`config.mk`:
```
export PLATFORM = asap7
export DESIGN_NAME = cordic_arbiter
export DESIGN_NICKNAME = d
export VERILOG_FILES = /design/src/rtl/cordic_arbiter.sv
export SDC_FILE = /design/constraint.sdc
export NUM_CORES = 1
export LEC_CHECK = 0
export BUFFER_PORTS_ARGS = -buffer_cell BUFx2_ASAP7_75t_R
export CAP_MARGIN = 20
export CORE_MARGIN = 1.5
export CORE_UTILIZATION = 45
export CORNER = BC
export DETAILED_ROUTE_END_ITERATION = 12
export GPL_TIMING_DRIVEN = 0
export HOLD_SLACK_MARGIN = 12.0
export PLACE_DENSITY = 0.72
export SYNTH_ARGS = -nofsm -noshare
export SYNTH_HDL_FRONTEND = slang
export SYNTH_SLANG_ARGS = --single-unit
```
`constraint.sdc`:
```
# times in ps, capacitances in fF
create_clock -name clk_i -period 270 [get_ports clk_i]
set_clock_uncertainty 5 [all_clocks]
set_input_delay 54 -clock clk_i [delete_from_list [all_inputs] [get_ports clk_i]]
set_output_delay 54 -clock clk_i [all_outputs]
set_load 2 [all_outputs]
```
`src/rtl/cordic_arbiter.sv`:
```
// Round-robin arbiter that shares one iterative CORDIC core among N_REQ requesters.
// Optional WAIT timeout is compiled in with `define CORDIC_ARB_TIMEOUT_EN.
module cordic_arbiter #(
  parameter int N_REQ       = 4,
  parameter int DATA_W      = 16,
  parameter int TIMEOUT_CYC = 64
) (
  input  logic                    clk_i,
  input  logic                    rst_i,
  input  logic [N_REQ-1:0]        req_i,
  input  logic [N_REQ*DATA_W-1:0] z_i,
  output logic                    start_cordic_o,
  output logic [DATA_W-1:0]       z_o,
  input  logic                    done_tick_cordic_i,
  input  logic [DATA_W-1:0]       cos_i,
  input  logic [DATA_W-1:0]       sin_i,
  output logic [N_REQ-1:0]        ack_o,
  output logic [DATA_W-1:0]       cos_o,
  output logic [DATA_W-1:0]       sin_o,
  output logic                    err_o,
  output logic                    busy_o
);

  localparam int IDX_W = (N_REQ > 1) ? $clog2(N_REQ) : 1;

  if (N_REQ < 2 || N_REQ > 8) begin : g_bad_n_req
    $error("cordic_arbiter: N_REQ must be in 2..8");
  end
  if (TIMEOUT_CYC < 2) begin : g_bad_timeout
    $error("cordic_arbiter: TIMEOUT_CYC must be at least 2");
  end

  typedef enum logic [2:0] {
    IDLE  = 3'd0,
    GRANT = 3'd1,
    START = 3'd2,
    WAIT  = 3'd3,
    RESP  = 3'd4
  } state_t;

  state_t           state;
  logic [IDX_W-1:0] last_grant;
  logic [IDX_W-1:0] grant_idx;
  logic [IDX_W-1:0] win_idx;
  logic [IDX_W-1:0] rr_winner;
  logic             rr_found;
  logic [N_REQ-1:0] grant_onehot;
  int               cand;

`ifdef CORDIC_ARB_TIMEOUT_EN
  localparam int CNT_W = $clog2(TIMEOUT_CYC);
  logic [CNT_W-1:0] wait_cnt;
`else
  assign err_o = 1'b0;
`endif

  // Search starts just after the last winner so the previous grantee has lowest priority.
  always_comb begin
    rr_winner = last_grant;
    rr_found  = 1'b0;
    cand      = 0;
    for (int i = 1; i <= N_REQ; i++) begin
      cand = (int'(last_grant) + i) % N_REQ;
      if (!rr_found && req_i[cand[IDX_W-1:0]]) begin
        rr_found  = 1'b1;
        rr_winner = cand[IDX_W-1:0];
      end
    end
  end

  assign grant_onehot = {{(N_REQ-1){1'b0}}, 1'b1} << grant_idx;

  always_ff @(posedge clk_i or posedge rst_i) begin
    if (rst_i) begin
      state          <= IDLE;
      last_grant     <= IDX_W'(N_REQ - 1);
      grant_idx      <= '0;
      win_idx        <= '0;
      z_o            <= '0;
      cos_o          <= '0;
      sin_o          <= '0;
      start_cordic_o <= 1'b0;
      ack_o          <= '0;
      busy_o         <= 1'b0;
`ifdef CORDIC_ARB_TIMEOUT_EN
      err_o          <= 1'b0;
      wait_cnt       <= '0;
`endif
    end else begin
      case (state)
        IDLE: begin
          if (rr_found) begin
            win_idx <= rr_winner;
            busy_o  <= 1'b1;
            state   <= GRANT;
          end
        end
        GRANT: begin
          grant_idx      <= win_idx;
          last_grant     <= win_idx;
          z_o            <= z_i[int'(win_idx)*DATA_W +: DATA_W];
          start_cordic_o <= 1'b1;
          state          <= START;
        end
        START: begin
          start_cordic_o <= 1'b0;
`ifdef CORDIC_ARB_TIMEOUT_EN
          wait_cnt       <= '0;
`endif
          state          <= WAIT;
        end
        // A real completion wins over a timeout landing in the same cycle.
        WAIT: begin
          if (done_tick_cordic_i) begin
            cos_o <= cos_i;
            sin_o <= sin_i;
            ack_o <= grant_onehot;
            state <= RESP;
          end
`ifdef CORDIC_ARB_TIMEOUT_EN
          else if (wait_cnt == CNT_W'(TIMEOUT_CYC - 1)) begin
            ack_o <= grant_onehot;
            err_o <= 1'b1;
            state <= RESP;
          end else begin
            wait_cnt <= wait_cnt + CNT_W'(1);
          end
`endif
        end
        RESP: begin
          ack_o  <= '0;
          busy_o <= 1'b0;
`ifdef CORDIC_ARB_TIMEOUT_EN
          err_o  <= 1'b0;
`endif
          state  <= IDLE;
        end
        default: begin
          start_cordic_o <= 1'b0;
          ack_o          <= '0;
          busy_o         <= 1'b0;
`ifdef CORDIC_ARB_TIMEOUT_EN
          err_o          <= 1'b0;
`endif
          state          <= IDLE;
        end
      endcase
    end
  end

endmodule

```
`asap7_excerpts/config.mk`:
```
# Some lines of asap7/config.mk
# A value set with ?= is a default, which the design's own settings replace.
export DONT_USE_CELLS          = *x1p*_ASAP7* *xp*_ASAP7*
export DONT_USE_CELLS          += SDF* ICG*
export MIN_ROUTING_LAYER       ?= M2
export MIN_CLK_ROUTING_LAYER   ?= M4
export MAX_ROUTING_LAYER       ?= M7
```
`asap7_excerpts/tech.lef`:
```
# Some lines of asap7/lef/asap7_tech_1x_201209.lef
LAYER M2
  TYPE ROUTING ;
  DIRECTION HORIZONTAL ;
  WIDTH 0.018 ;
  PITCH 0.045 0.036 ;
END M2
LAYER M3
  TYPE ROUTING ;
  DIRECTION VERTICAL ;
  PITCH 0.036 ;
  WIDTH 0.018 ;
END M3
LAYER M4
  TYPE ROUTING ;
  DIRECTION HORIZONTAL ;
  PITCH 0.048 ;
  WIDTH 0.024 ;
END M4
LAYER M5
  TYPE ROUTING ;
  DIRECTION VERTICAL ;
  PITCH 0.048 ;
  WIDTH 0.024 ;
END M5
LAYER M6
  TYPE ROUTING ;
  DIRECTION HORIZONTAL ;
  PITCH 0.064 ;
  WIDTH 0.032 ;
END M6
LAYER M7
  TYPE ROUTING ;
  DIRECTION VERTICAL ;
  PITCH 0.064 ;
  WIDTH 0.032 ;
  TYPE ROUTING ;
  DIRECTION VERTICAL ;
END M7
# Some lines of asap7/lef/asap7sc7p5t_28_R_1x_220121a.lef
SITE asap7sc7p5t
  CLASS CORE ;
  SIZE 0.054 BY 0.270 ;
END asap7sc7p5t
```
`asap7_excerpts/setRC.tcl`:
```
# Some lines of asap7/setRC.tcl
# Resistance in kohm and capacitance in fF, per um of wire. Final timing uses extracted values instead.
set_layer_rc -layer M2 -resistance 4.62311E-02 -capacitance 1.84542E-01
set_layer_rc -layer M3 -resistance 3.63251E-02 -capacitance 1.53955E-01
set_layer_rc -layer M4 -resistance 2.03083E-02 -capacitance 1.89434E-01
set_layer_rc -layer M5 -resistance 1.93005E-02 -capacitance 1.71593E-01
set_layer_rc -layer M6 -resistance 1.18619E-02 -capacitance 1.76146E-01
set_layer_rc -layer M7 -resistance 1.25311E-02 -capacitance 1.47030E-01
set_wire_rc -signal -resistance 3.23151E-02 -capacitance 1.73323E-01
set_wire_rc -clock -resistance 5.13971E-02 -capacitance 1.44549E-01
```
`asap7_excerpts/cells.lib`:
```
/* An excerpt, not the whole library; the values are those that the flow read. It holds, for a
   selection of cell families, the type with the most total area after synthesis of run 1. It also
   covers part of the worst setup path after synthesis of run 1. Delay tables are given for some
   arcs of that path. The other tables are samples, cut to their first index points. Units and
   nominal conditions, the same in each file, are given once. Everything else is left out. */
/* asap7/lib/NLDM/asap7sc7p5t_INVBUF_RVT_FF_nldm_220122.lib.gz */
library (asap7sc7p5t_INVBUF_RVT_FF_nldm_211120) {
  delay_model : table_lookup;
  capacitive_load_unit (1,ff);
  leakage_power_unit : "1pW";
  time_unit : "1ps";
  voltage_unit : "1V";
  nom_temperature : 0;
  nom_voltage : 0.77;
  operating_conditions (PVT_0P77V_0C) {
    process : 1;
    temperature : 0;
    voltage : 0.77;
  }
  lu_table_template (delay_template_7x7_x1) {
    variable_1 : input_net_transition;
    variable_2 : total_output_net_capacitance;
  }
  power_lut_template (power_template_7x7_x1) {
    variable_1 : input_transition_time;
    variable_2 : total_output_net_capacitance;
  }
  cell (BUFx6f_ASAP7_75t_R) {
    area : 0.1458;
    pin (Y) {
      direction : output;
      function : "A";
      timing () {
        related_pin : "A";
        timing_sense : positive_unate;
        timing_type : combinational;
        cell_rise (delay_template_7x7_x1) {
          index_1 ("5, 10, 20, 40, 80, 160, 320");
          index_2 ("2.88, 5.76, 11.52, 23.04, 46.08, 92.16, 184.32");
          values ( \
            "11.1796, 12.8783, 15.8158, 21.211, 31.6714, 52.4367, 93.878", \
            "12.7552, 14.4453, 17.3573, 22.7503, 33.1754, 54.0266, 95.4381", \
            "15.2904, 17.0001, 19.9247, 25.3504, 35.7968, 56.5456, 97.9057", \
            "18.7636, 20.5212, 23.5191, 28.9429, 39.4394, 60.216, 101.649", \
            "23.2679, 25.1298, 28.2278, 33.6601, 44.03, 64.9119, 106.453", \
            "28.7549, 30.8306, 34.1025, 39.6278, 50.11, 70.8639, 112.367", \
            "34.8474, 37.2272, 40.9109, 46.8083, 57.3144, 77.7961, 119.399" \
          );
        }
      }
    }
    pin (A) {
      direction : input;
      capacitance : 1.33316;
    }
  }
  cell (INVx1_ASAP7_75t_R) {
    area : 0.04374;
    leakage_power () {
      value : 32.6162;
    }
    pin (Y) {
      direction : output;
      function : "!A";
      internal_power () {
        related_pin : "A";
        rise_power (power_template_7x7_x1) {
          index_1 ("5, 10, 20");
          index_2 ("0.72, 1.44, 2.88");
          values ( \
            "0.156114, 0.160783, 0.164614", \
            "0.150311, 0.153121, 0.155965", \
            "0.152338, 0.153436, 0.154352" \
          );
        }
      }
    }
    pin (A) {
      direction : input;
      capacitance : 0.683716;
    }
  }
}
/* asap7/lib/NLDM/asap7sc7p5t_OA_RVT_FF_nldm_211120.lib.gz */
library (asap7sc7p5t_OA_RVT_FF_nldm_211120) {
  cell (OA21x2_ASAP7_75t_R) {
    area : 0.10206;
    leakage_power () {
      value : 118.393;
    }
    pin (Y) {
      direction : output;
      function : "(A1 * B) + (A2 * B)";
    }
    pin (A1) {
      direction : input;
      capacitance : 0.618357;
    }
    pin (A2) {
      direction : input;
      capacitance : 0.64849;
    }
    pin (B) {
      direction : input;
      capacitance : 0.636321;
    }
  }
}
/* asap7/lib/NLDM/asap7sc7p5t_SEQ_RVT_FF_nldm_220123.lib */
library (asap7sc7p5t_SEQ_RVT_FF_nldm_220123) {
  lu_table_template (delay_template_7x7) {
    variable_1 : input_net_transition;
    variable_2 : total_output_net_capacitance;
  }
  power_lut_template (passive_power_template_7x1) {
    variable_1 : input_transition_time;
  }
  cell (DFFASRHQNx1_ASAP7_75t_R) {
    area : 0.37908;
    leakage_power () {
      value : 190.671;
    }
    pin (QN) {
      direction : output;
      function : "IQN";
      timing () {
        related_pin : "CLK";
        timing_sense : non_unate;
        timing_type : rising_edge;
        cell_rise (delay_template_7x7) {
          index_1 ("5, 10, 20, 40, 80, 160, 320");
          index_2 ("0.72, 1.44, 2.88, 5.76, 11.52, 23.04, 46.08");
          values ( \
            "36.9439, 40.4758, 46.3054, 55.9834, 72.4464, 103.23, 163.707", \
            "38.459, 42.001, 47.8334, 57.5094, 74.0094, 104.727, 165.441", \
            "41.1668, 44.7092, 50.5411, 60.2201, 76.7139, 107.432, 168.159", \
            "45.1073, 48.6359, 54.4694, 64.1477, 80.6348, 111.372, 172.001", \
            "50.24, 53.786, 59.6159, 69.2883, 85.7843, 116.456, 177.253", \
            "56.9003, 60.432, 66.263, 75.9417, 92.3965, 123.158, 183.723", \
            "64.9872, 68.507, 74.3301, 83.9773, 100.474, 131.281, 191.669" \
          );
        }
      }
    }
    pin (CLK) {
      direction : input;
      capacitance : 0.503152;
      internal_power () {
        when : "(!D * !RESETN * !SETN * !QN)";
        rise_power (passive_power_template_7x1) {
          index_1 ("5, 10, 20");
          values ( \
            "0.3345, 0.32966, 0.324972" \
          );
        }
      }
    }
    pin (D) {
      direction : input;
      capacitance : 0.623429;
    }
    pin (RESETN) {
      direction : input;
      capacitance : 0.802909;
    }
    pin (SETN) {
      direction : input;
      capacitance : 1.16446;
    }
    ff (IQN,IQNN) {
      clear : "!SETN";
      clocked_on : "CLK";
      next_state : "!D";
      preset : "!RESETN";
    }
  }
}
```
Word-level counts from Yosys, hierarchy flattened
Cells that the tools add are included.
W data, S select, Z words.
- equality and inequality tests: 6
- order comparisons: 4
- bitwise operators: 2
- reduce and logical (&&, ||, !) cells: 15
- shifts and indexed selects: 2
- $add $sub $neg: 4
- muxes and demuxes: 24
- multipliers: 0
- div/mod/pow operators: 0
- operator list (cell ; count):
    $shiftx A64 B7 Y16 ; 1
    $lt A2 B3 Y1 const B ; 4
    $pmux W3 S4 ; 1
    $reduce_and A2 Y1 ; 5
    $mux W1 ; 9
    $reduce_or A3 Y1 ; 3
    $bmux W1 S2 ; 4
    $mux W2 ; 4
    $pmux W4 S2 ; 1
    $eq A3 B2 Y1 const B ; 2
    $mux W3 ; 2
    $add A2 B1 Y2 const B ; 2
    $add A2 B2 Y2 const B ; 2
    $mux W4 ; 1
    $ne A2 B2 Y1 const B ; 2
    $pmux W1 S2 ; 2
    $shl A1 B2 Y4 const A ; 1
    $eq A3 B1 Y1 const B ; 1
    $eq A3 B3 Y1 const B ; 1
    $logic_and A1 B1 Y1 ; 3
    $logic_not A1 Y1 ; 3
    $logic_not A3 Y1 ; 1
    $not A1 Y1 ; 2
- memories kept: 0
- bits in read-only memories: 0
- bits of input ports: 103
- flip-flop bits (word level): 63
- bits in latches: 0
- bits in writable memories: 0
- word-level logic and storage cells: 67
- output and inout port bits: 55

Depth between registers and ports, before layout
Gate-level depths: netlist of run 1.
- word-level depth: 15
- mapped depth: 6
- gate-level depth less buffers: 4

Worst setup path after synthesis of run 1
No wires, ideal clock.
- kind: reg2reg
- start: reg state[2]
- end: reg cos_o[0]
- required time: 250.3 ps
- arrival: 154.2 ps
- slack: 96.1 ps
- period minus slack after synthesis: 173.9 ps
- stages on the path, launching flop included: 6
- library setup time: 14.7 ps
- path buffers: 1
- cell sequence: DFFASRHQNx1 > INVx4 > OR4x2 > INVx5 > BUFx6f > OA21x2
- word-level cells in the longest chain between the ends: 2
- RTL lines (what ; RTL line ; RTL):
    start: declaration ; 41 ; state_t state;
    start signal: assignment ; 75 ; state <= IDLE;
    start signal: assignment ; 95 ; state <= GRANT;
    start signal: assignment ; 103 ; state <= START;
    $eq A3 B2 Y1 ; 90 ; case (state)
    $reduce_and A2 Y1 (no line) ; n/a ;
    end signal: assignment ; 115 ; cos_o <= cos_i;
    end: declaration ; 18 ; output logic [DATA_W-1:0] cos_o,
Every way passes these cells.
A chain may end at the register's enable or synchronous reset.

Final worst setup path of run 1
- start: reg win_idx[1]
- end: reg z_o[0]
- word-level cells in the longest chain between the ends: 1
- RTL lines (what ; RTL line ; RTL):
    start: declaration ; 44 ; logic [IDX_W-1:0] win_idx;
    start signal: assignment ; 93 ; win_idx <= rr_winner;
    $shiftx A64 B7 Y16 ; 101 ; z_o <= z_i[int'(win_idx)*DATA_W +: DATA_W];
    end signal: assignment ; 101 ;
    end: declaration ; 13 ; output logic [DATA_W-1:0] z_o,
Every way passes these cells.

The excerpt's cells in the synthesized netlist of run 1
- cells by type (cell ; count ; area (um^2)):
    DFFASRHQNx1 ; 63 ; 23.882
    INVx1 ; 97 ; 4.243
    OA21x2 ; 38 ; 3.878
    BUFx6f ; 8 ; 1.166
    types not in the excerpt (28) ; 185 ; 18.167
    total ; 391 ; 51.336

Worst setup path after synthesis of run 1, arc by arc
No wires, ideal clock.
- kind: reg2reg
- launch clock arrival: 0.0 ps
- arcs (cell ; arc ; edges ; input slew (ps) ; load (fF) ; cell delay (ps)):
    DFFASRHQNx1 ; CLK->QN ; rise->rise ; 0.0 ; 5.74 ; 54.4
    INVx4 ; A->Y ; rise->fall ; 43.7 ; 3.11 ; 9.4
    OR4x2 ; C->Y ; fall->fall ; 12.3 ; 8.35 ; 44.8
    INVx5 ; A->Y ; fall->rise ; 29.6 ; 8.01 ; 13.8
    BUFx6f ; A->Y ; rise->rise ; 17.0 ; 6.48 ; 16.6
    OA21x2 ; A2->Y ; rise->rise ; 10.1 ; 0.62 ; 15.2
- arrival: 154.2 ps
- required time: 250.3 ps
- slack: 96.1 ps

==> results of run 1 <==
==> final cells by class <==
type | instances | area [um^2]
plain buffers | 22 | 2.29
multi-input cells | 204 | 20.6
repair buffers | 157 | 11.7
flip-flops and latches | 63 | 23.9
fillers | 662 | 42.1
tie cells | 64 | 2.80
well taps | 78 | 2.27
inverters | 100 | 4.51
clock buffers | 13 | 1.63
clock inverters | 3 | 0.277
==> layout by cell type, fill, tap and decap left out, types with 2 or more instances in the layout <==
cell type / n
AO32x1: 4
DFFASRHQNx1: 63
AND4x1: 2
INVx5: 2
AO221x1: 2
BUFx12: 2
OR2x4: 2
OA21x2: 38
INVx4: 3
OR2x2: 31
TIEHIx1: 63
BUFx3: 4
OR3x1: 17
AND3x1: 4
BUFx2: 166
AND2x2: 4
AOI21x1: 4
NAND2x1: 35
INVx1: 96
OAI21x1: 17
INVx2: 2
NOR2x1: 2
AO21x1: 4
BUFx6f: 8
BUFx4: 9
OA211x2: 32
==> stage by stage <==
stage | power [uW] | TNS [ps] | util (%) | area (um^2) | hold slack (ps)
2_1_floorplan | 1610 | 0 | - | 54.0 | 31.9
3_3_place_gp | 1910 | -20.3 | 60.4 | 67.7 | 32.9
3_5_place_dp | 1920 | 0 | 60.7 | 68.0 | 33.2
4_1_cts | 2210 | 0 | 62.4 | 69.9 | 22.4
5_1_grt | 2270 | 0 | 62.4 | 69.9 | 20.8
6_report | 2190 | 0 | 62.4 | 69.9 | 20.1
==> power by group <==
group	leakage (uW)	total, uW	switching (uW)	internal, uW
sequential	0.00751	712	100	612
clock	0.00155	291	133	158
combinational	0.0271	1190	582	609
total	0.0361	2190	816	1380
==> layer usage <==
metal	part of all wire [%]	wire length [um]
M6	0.16	2
M4	7.3	93
M2	36	455
M3	46	585
M7	0	0
M5	10	130
==> synth_stat cells (2+ instances only) <==
cell	number	area share [%]
AND2x2	4	0.68
AND3x1	4	0.68
AND4x1	2	0.40
AO21x1	4	0.68
AO221x1	2	0.57
AO32x1	4	0.91
AOI21x1	4	0.91
BUFx2	9	1.3
BUFx3	4	0.68
BUFx6f	8	2.3
DFFASRHQNx1	63	47
INVx1	97	8.3
NAND2x1	35	6.0
NOR2x1	2	0.34
OA211x2	32	7.3
OA21x2	38	7.6
OAI21x1	17	3.9
OR2x2	31	5.3
OR2x4	2	0.45
OR3x1	17	2.9
==> flip-flops by register name, summed over array words and instances, names as in the netlist <==
register,flops
cos_o,16
sin_o,16
z_o,16
ack_o,4
state,3
grant_idx,2
last_grant,2
win_idx,2
busy_o,1
start_cordic_o,1
==> cell families after synthesis <==
group / share of synthesized area, %
buffers and inverters: 13.2
AO/OA/AOI/OAI: 22.7
AND/OR/NAND/NOR: 17.4
flip-flops: 46.5
other: 0.170
==> worst max-delay path by stage <==
stage / endpoint / startpoint
after floorplan: last_grant[0] / rst_i
after global placement: last_grant[0] / rst_i
after detailed placement: z_o[13] / win_idx[1]
after CTS: z_o[14] / win_idx[1]
after global routing: z_o[14] / win_idx[1]
final: z_o[0] / win_idx[1]
==> summary.md, run 1 <==
| Metric | Value |
|---|---|
| CP delay by family, top | `flip-flops` |
| Final Worst Setup Slack | `69.6 ps` |
| Levels on crit path | `5` |
| CTS resizes | `0` |
| GR Layer Usage M2 | `16.6%` |
| Routed vias | `around 4.2k` |
| Synthesis Warnings | `1` |
| Post-CTS Setup Inserts | `0` |
| VDD IR max | `between 10 and 15 mV` |
| Setup violators final | `0` |
| Share of layout cells above drive strength 1 | `roughly half` |
| Drc violations | `0` |
| Top Ports | `~160` |
| Total gr overflow | `0` |
| Cell Chain, Critical Path | `INVx1 > BUFx2 > OA211x2 > OR3x1 > OAI21x1` |
| Die area | `between 150 and 200 um^2` |
| Die height | `between 10 and 15 um` |
| Worst slew margin | `a little over three fifths` |
| Worst-Skew Late Latency | `around 46 ps` |
| Distinct cells, synth | `32` |
| DRT Pass-1 Iters | `4` |
| CP required | `296 ps` |
| Final period utilization | `about three quarters` |
| Predominant post-synthesis flop cell | `DFFASRHQNx1` |
| Cell Area, Synth | `slightly above 50 um^2` |
| Syn Inst Count | `~390` |
| Sequential fraction of the synthesis area | `a little under half` |
| Number of vias per cell | `5.97` |
| Max Slew Vio Count | `0` |
| Fin. Hold Viols | `0` |
| N_diodes | `0` |
| Total GRT Usage | `8.04%` |
| Hold Buf Count CTS | `0` |
| Pre-CTS setup slack | `roughly 74 ps` |
| Status | `complete, no violations` |
| M3 Resource Use GR | `between 10% and 20%` |
| Final ANT Viol Nets | `0` |
| Setup CP Type | `reg -> reg` |
| M4 Use GR | `between 2 and 3%` |
| Peak fanout along the critical path | `10` |
| Global-route wire length before repair | `between 1500 and 2000 um` |
| CP bufs+invs | `2` |
| Fin crit period | `about 200 ps` |
| Worst Reg2Reg Path Length in Cells | `5` |
| Final WL | `1270 um` |
| Unrepaired setup endpoints after global routing | `false` |
| Max-Cap Viols | `0` |
| Placed wire-length estimate | `between 1000 and 1500 um` |
| Gpl congestion | `between 0.5 and 0.6` |
| Post-DR wirelength/cell | `~1.8 um` |
| R2r endpoint | `z_o[0]` |
| Avg Cell Area, Syn | `about 0.13 um^2` |
| Crit path largest cell delay | `between 60 and 70 ps` |
| Starting Density | `45.8%` |
| CTS Sinks | `63` |
| Post-synthesis register bit count | `between 60 and 70` |
| Flop2flop setup slack | `70 ps` |
| Final nets | `724` |
| Die Wd | `~14 um` |
| Startpoint Class | `flip-flop` |
| Number of global-route vias before repair | `a little over 4k` |
| Clk buf depth | `2` |
| # placed instances | `around 690` |
| I/O Buffers | `~160` |
| Largest net degree at the start of global routing | `33` |
| Arr. time, crit path | `roughly 230 ps` |
| Initial drt markers | `146` |
| Crit path capture type | `flip-flop` |
| Num CTS Buffers | `9` |
| GR peak layer | `M2` |
| Post-synth ARST share | `100%` |
| Row cnt | `39` |
| Crit-path slowest cell | `DFFASRHQNx1` |
| Htree depth | `3` |
| Clk pin slew, worst setup/hold paths | `approximately 17 ps` |
| Core Box Area | `about 110 um^2` |
| Start of the worst register-to-register path | `win_idx[1]` |
| CTS tree | `built` |
| Finished Layout Cells | `between 700 and 800` |
| Max Fclk | `about 5000 MHz` |
| Hold Path Class | `in -> async` |
| Measured slew at the worst slew-check pin | `118 ps` |
| Layout area overhead | `36.2%` |
| Pleak | `0.0361 uW` |
| Power per Cell Area | `around 31000 mW/mm^2` |
| Clk root buf | `BUFx4` |
Power figures use the tool's default switching activity.
==> run 2: changes to the inputs <==
PLACE_DENSITY = 0.75   (was 0.72)
clock period = 160 ps   (was 270 ps; I/O delays follow)
==> summary.md, run 2 (synthesis results as in run 1) <==
| Metric | Value |
|---|---|
| Status | `finished with violations` |
| Failing checks | `setup timing` |
| # fillers | `634 (-4.2%)` |
| Number of global-route vias before repair | `4413 (+8.9%)` |
| DRT Pass-1 Iters | `3 (-1)` |
| Htree depth | `3 (unchanged)` |
| Sw frac | `37.0% (-0.19 points)` |
| Drc violations | `0 (unchanged)` |
| Worst Reg2Reg Path Length in Cells | `6 (+1)` |
| Final period utilization | `108% (+34 points)` |
| Biggest regs | `cos_o (16), sin_o (16), z_o (16)` |
| Hold Path Depth | `4` |
| M2 WL | `457 um (+0.44%)` |
| Setup violators final | `54 (+54)` |
| Post-DR wirelength/cell | `1.77 um (-1.6%)` |
| Commonest non-fill, non-tap cell in the layout | `BUFx2` |
| Final ANT Viol Nets | `0 (unchanged)` |
| Peak fanout along the critical path | `10 (unchanged)` |
| VDD IR max | `22.9 mV (+120%)` |
| CTS tree | `built` |
| Power per Cell Area | `52400 mW/mm^2 (+67%)` |
| Hold Path Class | `in -> reg` |
| Pleak | `0.0409 uW (+13%)` |
| Layout area overhead | `46.5%` |
| WHS Endpoint | `sin_o[9]` |
| Max-Cap Viols | `0 (unchanged)` |
| WL M3 | `681 um (+16%)` |
| N_diodes | `0 (unchanged)` |
| Most frequent cells in the layout | `BUFx2 (192), INVx1 (95), DFFASRHQNx1 (63), TIEHIx1 (63), OA21x2 (38)` |
| Max Slew Vio Count | `0 (unchanged)` |
| Crit-path slowest cell | `DFFASRHQNx1` |
| Total GRT Usage | `8.59% (+0.54 points)` |
| Largest net degree at the start of global routing | `64 (+94%)` |
| Clk root buf | `BUFx4` |
| Die Wd | `13.7 um (unchanged)` |
| Fin crit period | `173 ps (-27.7 ps)` |
| Arr. time, crit path | `210 ps (-17 ps)` |
| Final nets | `782 (+8.0%)` |
| Clk pin slew, worst setup/hold paths | `17 ps (about the same)` |
| Routed vias | `4512 (+7.3%)` |
| Crit path largest cell delay | `52 ps (-9 ps)` |
| Max Fclk | `5790 MHz (+16%)` |
| Die area | `187 um^2 (unchanged)` |
| Pint | `2480 uW (+80%)` |
| M4 wire len | `89 um (-4.3%)` |
| CP bufs+invs | `3 (+1)` |
| R2r endpoint | `cos_o[0]` |
| Crit path capture type | `flip-flop` |
| Placed wire-length estimate | `1030 um (+0.39%)` |
| Clk buf depth | `2 (unchanged)` |
| Num CTS Buffers | `9 (unchanged)` |
| Final Worst Setup Slack | `-12.7 ps (-82.3 ps)` |
| Sequential share of power | `30.2% (-2.3 points)` |
| Fin. Hold Viols | `0 (unchanged)` |
| Gpl congestion | `0.534 (-1.8%)` |
| Flop2flop setup slack | `-13 ps (-82 ps)` |
| Worst-Skew Late Latency | `45 ps (about the same)` |
| Hold path startpoint | `sin_i[9]` |
| Combinational fraction of design power | `58.6% (+4.3 points)` |
| Final WL | `1350 um (+6.6%)` |
| Top Ports | `158 (unchanged)` |
| CTS Sinks | `63 (unchanged)` |
| I/O Buffers | `156 (unchanged)` |
| Total gr overflow | `0 (unchanged)` |
| Measured slew at the worst slew-check pin | `204 ps (+86.8 ps)` |
| CP delay by family, top | `simple AND/OR/NAND/NOR gates` |
| Fin Setup TNS | `-431 ps (-431 ps)` |
| Die height | `13.7 um (unchanged)` |
| Setup CP Type | `reg -> reg` |
| Share of layout cells above drive strength 1 | `53.9% (+4.6 points)` |
| Core Util, Final | `67.1% (+4.7 points)` |
| Worst slew margin | `36.2% (-27 points)` |
| Cell Chain, Critical Path | `INVx4 > OR4x2 > BUFx6f > BUFx12f > OR2x2 > OA21x2` |
| Clock share of power | `11.2% (-2.1 points)` |
| Initial drt markers | `66 (-55%)` |
| Starting Density | `45.8% (unchanged)` |
| Unrepaired setup endpoints after global routing | `true` |
| Row cnt | `39 (unchanged)` |
| Startpoint Class | `flip-flop` |
| Core Box Area | `112 um^2 (unchanged)` |
| Start of the worst register-to-register path | `state[2]` |
| Global-route wire length before repair | `2130 um (+7.0%)` |
| Number of vias per cell | `5.92 (-0.89%)` |
| NetSw | `1460 uW (+79%)` |
| CP required | `197 ps (-99 ps)` |
run 2: area by class of cell:
type	count	area [um^2]	area share (%)
clock buffers	10	1.15	1.53
repair buffers	217	16.6	22.0
tie cells	64	2.80	3.72
well taps	78	2.27	3.03
multi-input cells	204	20.6	27.5
plain buffers	20	2.81	3.74
inverters	100	4.52	6.01
clock inverters	6	0.525	0.698
flip-flops and latches	63	23.9	31.8
run 2: worst max path at each step:
| stage | cells past startpoint | from | to | slack, ps |
|---|---|---|---|---|
| after floorplan | 5 | state[2] | cos_o[0] | -13 |
| after global placement | 5 | state[2] | cos_o[7] | -24 |
| after detailed placement | 5 | state[2] | cos_o[5] | -25 |
| after CTS | 6 | state[0] | sin_o[10] | -13 |
| after global routing | 6 | state[2] | cos_o[3] | -17 |
| final | 6 | state[2] | cos_o[0] | -13 |
run 2: layer usage:
layer  share of wire, %  GRT usage, %  vias up
M7                    0             0        -
M6                    0             0        0
M5                  9.0          4.74        0
M4                  6.6          2.27      136
M3                   50          17.9      307
M2                   34          17.0     2324
M1                    -             -     1745
run 2: stage by stage:
stage                     power, uW  cells  hold WS [ps]  cell area (um^2)  setup slack (ps)
after floorplan                2740    453          31.9              54.3             -12.7
after global placement         3230    687          32.7              67.9             -24.0
after detailed placement       3260    687          33.0              67.9             -24.9
after CTS                      3840    752          14.9              73.8             -12.6
after global routing           4080    762          13.4              75.2             -16.6
final                          3940    762          16.5              75.2             -12.7
run 2: power by group through the flow:
stage,sequential (uW),combinational [uW],clock [uW]
after floorplan,1200,1540,0
after global placement,1220,2010,0
final,1190,2310,441
after detailed placement,1230,2030,0
after global routing,1200,2410,468
after CTS,1200,2190,447
run 2: what timing repair did:
action,CTS,global route
hold buffers,34,0
endpoints found under the setup margin,54,66
cloned,2,0
endpoints found under the hold margin,33,0
gates resized for setup,11,11
setup buffers,15,11
pin swaps,2,5
run 2: worst min-delay path: cells and delay by family:
kind                   cells  cell delay, ps
buffers and inverters      2              22
and+or+nand+nor            1              15
AOI/OAI and AO/OA          1              11
==> run 3: changes to the inputs <==
BUFFER_PORTS_ARGS = -buffer_cell BUFx4_ASAP7_75t_R   (was -buffer_cell BUFx2_ASAP7_75t_R)
==> summary.md, run 3 (synthesis results as in run 1) <==
| Metric | Value |
|---|---|
| Placed inst area | `72.5 um^2 (+6.7%)` |
| Final period utilization | `109% (+0.78 points)` |
| Commonest non-fill, non-tap cell in the layout | `BUFx4` |
| Reg area | `23.9 um^2 (unchanged)` |
| Core Box Area | `112 um^2 (unchanged)` |
| Unrepaired setup endpoints after global routing | `true` |
| Pint | `2710 uW (+9.4%)` |
| Crit path capture type | `flip-flop` |
| Max Fclk | `5750 MHz (-0.72%)` |
| Top Ports | `158 (unchanged)` |
| Hold Path Depth | `4 (unchanged)` |
| Pleak | `0.0462 uW (+13%)` |
| Hold Path Class | `in -> reg` |
| Placed wire-length estimate | `1050 um (+2.4%)` |
| Final WL | `1400 um (+3.9%)` |
| Setup CP Type | `reg -> reg` |
| M4 wire len | `95 um (+6.7%)` |
| Drc violations | `0 (unchanged)` |
| Combinational fraction of design power | `61.3% (+2.7 points)` |
| Area occupied by multi-input gates | `20.6 um^2 (unchanged)` |
| CTS tree | `built` |
| Num CTS Buffers | `9 (unchanged)` |
| Worst-Skew Late Latency | `46 ps (about the same)` |
| WL M3 | `681 um (unchanged)` |
| Flop2flop setup slack | `-14 ps (about the same)` |
| Design Area, Final | `80.1 um^2 (+6.5%)` |
| Gpl congestion | `0.524 (-1.9%)` |
| VDD IR max | `19.7 mV (-14%)` |
| Die Wd | `13.7 um (unchanged)` |
| Clk root buf | `BUFx4` |
| NetSw | `1460 uW (+0.45%)` |
| Final ANT Viol Nets | `0 (unchanged)` |
| Worst slew margin | `30.7% (-5.4 points)` |
| Max Slew Vio Count | `0 (unchanged)` |
| Share of layout cells above drive strength 1 | `54.2% (+0.27 points)` |
| Post-DR wirelength/cell | `1.83 um (+3.4%)` |
| M2 WL | `475 um (+3.9%)` |
| Total GRT Usage | `8.78% (+0.20 points)` |
| Number of global-route vias before repair | `4350 (-1.4%)` |
| Clk buf depth | `2 (unchanged)` |
| Worst Reg2Reg Path Length in Cells | `6 (unchanged)` |
| Fin. Hold Viols | `0 (unchanged)` |
| N_diodes | `0 (unchanged)` |
| Htree depth | `3 (unchanged)` |
| # fillers | `608 (-4.1%)` |
| Peak fanout along the critical path | `10 (unchanged)` |
| Most frequent cells in the layout | `BUFx4 (159), INVx1 (95), DFFASRHQNx1 (63), TIEHIx1 (63), OA21x2 (38)` |
| Number of vias per cell | `6.00 (+1.4%)` |
| Clk pin slew, worst setup/hold paths | `17 ps (about the same)` |
| Fin crit period | `174 ps (+1.25 ps)` |
| Largest net degree at the start of global routing | `64 (unchanged)` |
| Biggest regs | `cos_o (16), sin_o (16), z_o (16)` |
| Core Util, Final | `71.5% (+4.3 points)` |
| DRT Pass-1 Iters | `4 (+1)` |
| Failing checks | `setup timing` |
| Final Worst Setup Slack | `-14.0 ps (-1.25 ps)` |
| CP required | `196 ps (about the same)` |
| Measured slew at the worst slew-check pin | `222 ps (+17.3 ps)` |
| I/O Buffers | `156 (unchanged)` |
| Die area | `187 um^2 (unchanged)` |
| Starting Density | `45.8% (unchanged)` |
| Routed vias | `4598 (+1.9%)` |
| Pre-CTS setup slack | `-24.9 ps (-0.0542 ps)` |
| Status | `finished with violations` |
| Initial drt markers | `145 (+120%)` |
| Sequential share of power | `28.3% (-1.9 points)` |
| Arr. time, crit path | `210 ps (about the same)` |
| Global-route wire length before repair | `2150 um (+1.2%)` |
| Clock share of power | `10.4% (-0.8 points)` |
| Final nets | `786 (+0.51%)` |
| Sw frac | `35.0% (-2.0 points)` |
| Total gr overflow | `0 (unchanged)` |
| Layout area overhead | `56.0%` |
| Setup violators final | `56 (+3.7%)` |
| Max-Cap Viols | `0 (unchanged)` |
| CTS Sinks | `63 (unchanged)` |
| Die height | `13.7 um (unchanged)` |
| Row cnt | `39 (unchanged)` |
| Startpoint Class | `flip-flop` |
| Power per Cell Area | `52200 mW/mm^2 (-0.36%)` |
-- run 3: layer usage --
metal	global-route usage [%]	vias up	share of wire, %
M1	-	1753	-
M2	17.5	2394	34
M3	17.4	313	49
M4	2.19	138	6.8
M5	6.10	0	11
M6	0	0	0
M7	0	-	0
-- run 3: metrics by stage --
stage	setup TNS, ps	hold slack (ps)	total power (uW)	cells
after floorplan	-427	31.9	2740	453
after global placement	-1007	32.7	3430	687
after detailed placement	-1015	33.1	3450	687
after CTS	-413	15.2	4040	749
after global routing	-679	14.2	4320	766
final	-557	15.5	4180	766
-- run 3: timing repair --
action,CTS,global route
gates resized for setup,16,11
pin swaps,6,3
setup buffers,14,16
gates cloned,2,1
hold endpoints to repair,31,0
hold buffers,31,0
endpoints found under the setup margin,54,77
-- run 3: cell type report --
class | instances | share of cell area [%]
timing repair inverter | 1 | 0.109
timing repair buffer | 219 | 26.7
buffer | 21 | 3.55
clock buffer | 12 | 1.62
tie | 64 | 3.50
clock inverter | 4 | 0.437
multi-input combinational | 204 | 25.8
sequential | 63 | 29.8
tap | 78 | 2.84
inverter | 100 | 5.65
-- run 3: path summary, 6_finish.rpt --
check	startpoint	endpoint
min	done_tick_cordic_i	state[0]
min reg2reg	z_o[9]	z_o[9]
max reg2reg	state[2]	cos_o[1]
min in group asynchronous	rst_i	sin_o[12]
max in group asynchronous	rst_i	last_grant[0]
max	state[2]	cos_o[1]
-- run 3: power by group through the flow --
| stage | clock network (uW) | registers, uW | logic (uW) |
|---|---|---|---|
| after global placement | 0 | 1220 | 2210 |
| after global routing | 464 | 1190 | 2660 |
| final | 436 | 1180 | 2560 |
| after CTS | 441 | 1200 | 2400 |
| after floorplan | 0 | 1200 | 1540 |
| after detailed placement | 0 | 1220 | 2230 |
-- run 3: worst max-delay path, cell delays in order (launching register included) --
cell and delay [ps]:
DFFASRHQNx1 52, INVx4 8, OR4x2 40, BUFx6f 20, BUFx12f 14, OR2x2 16
OA21x2 12
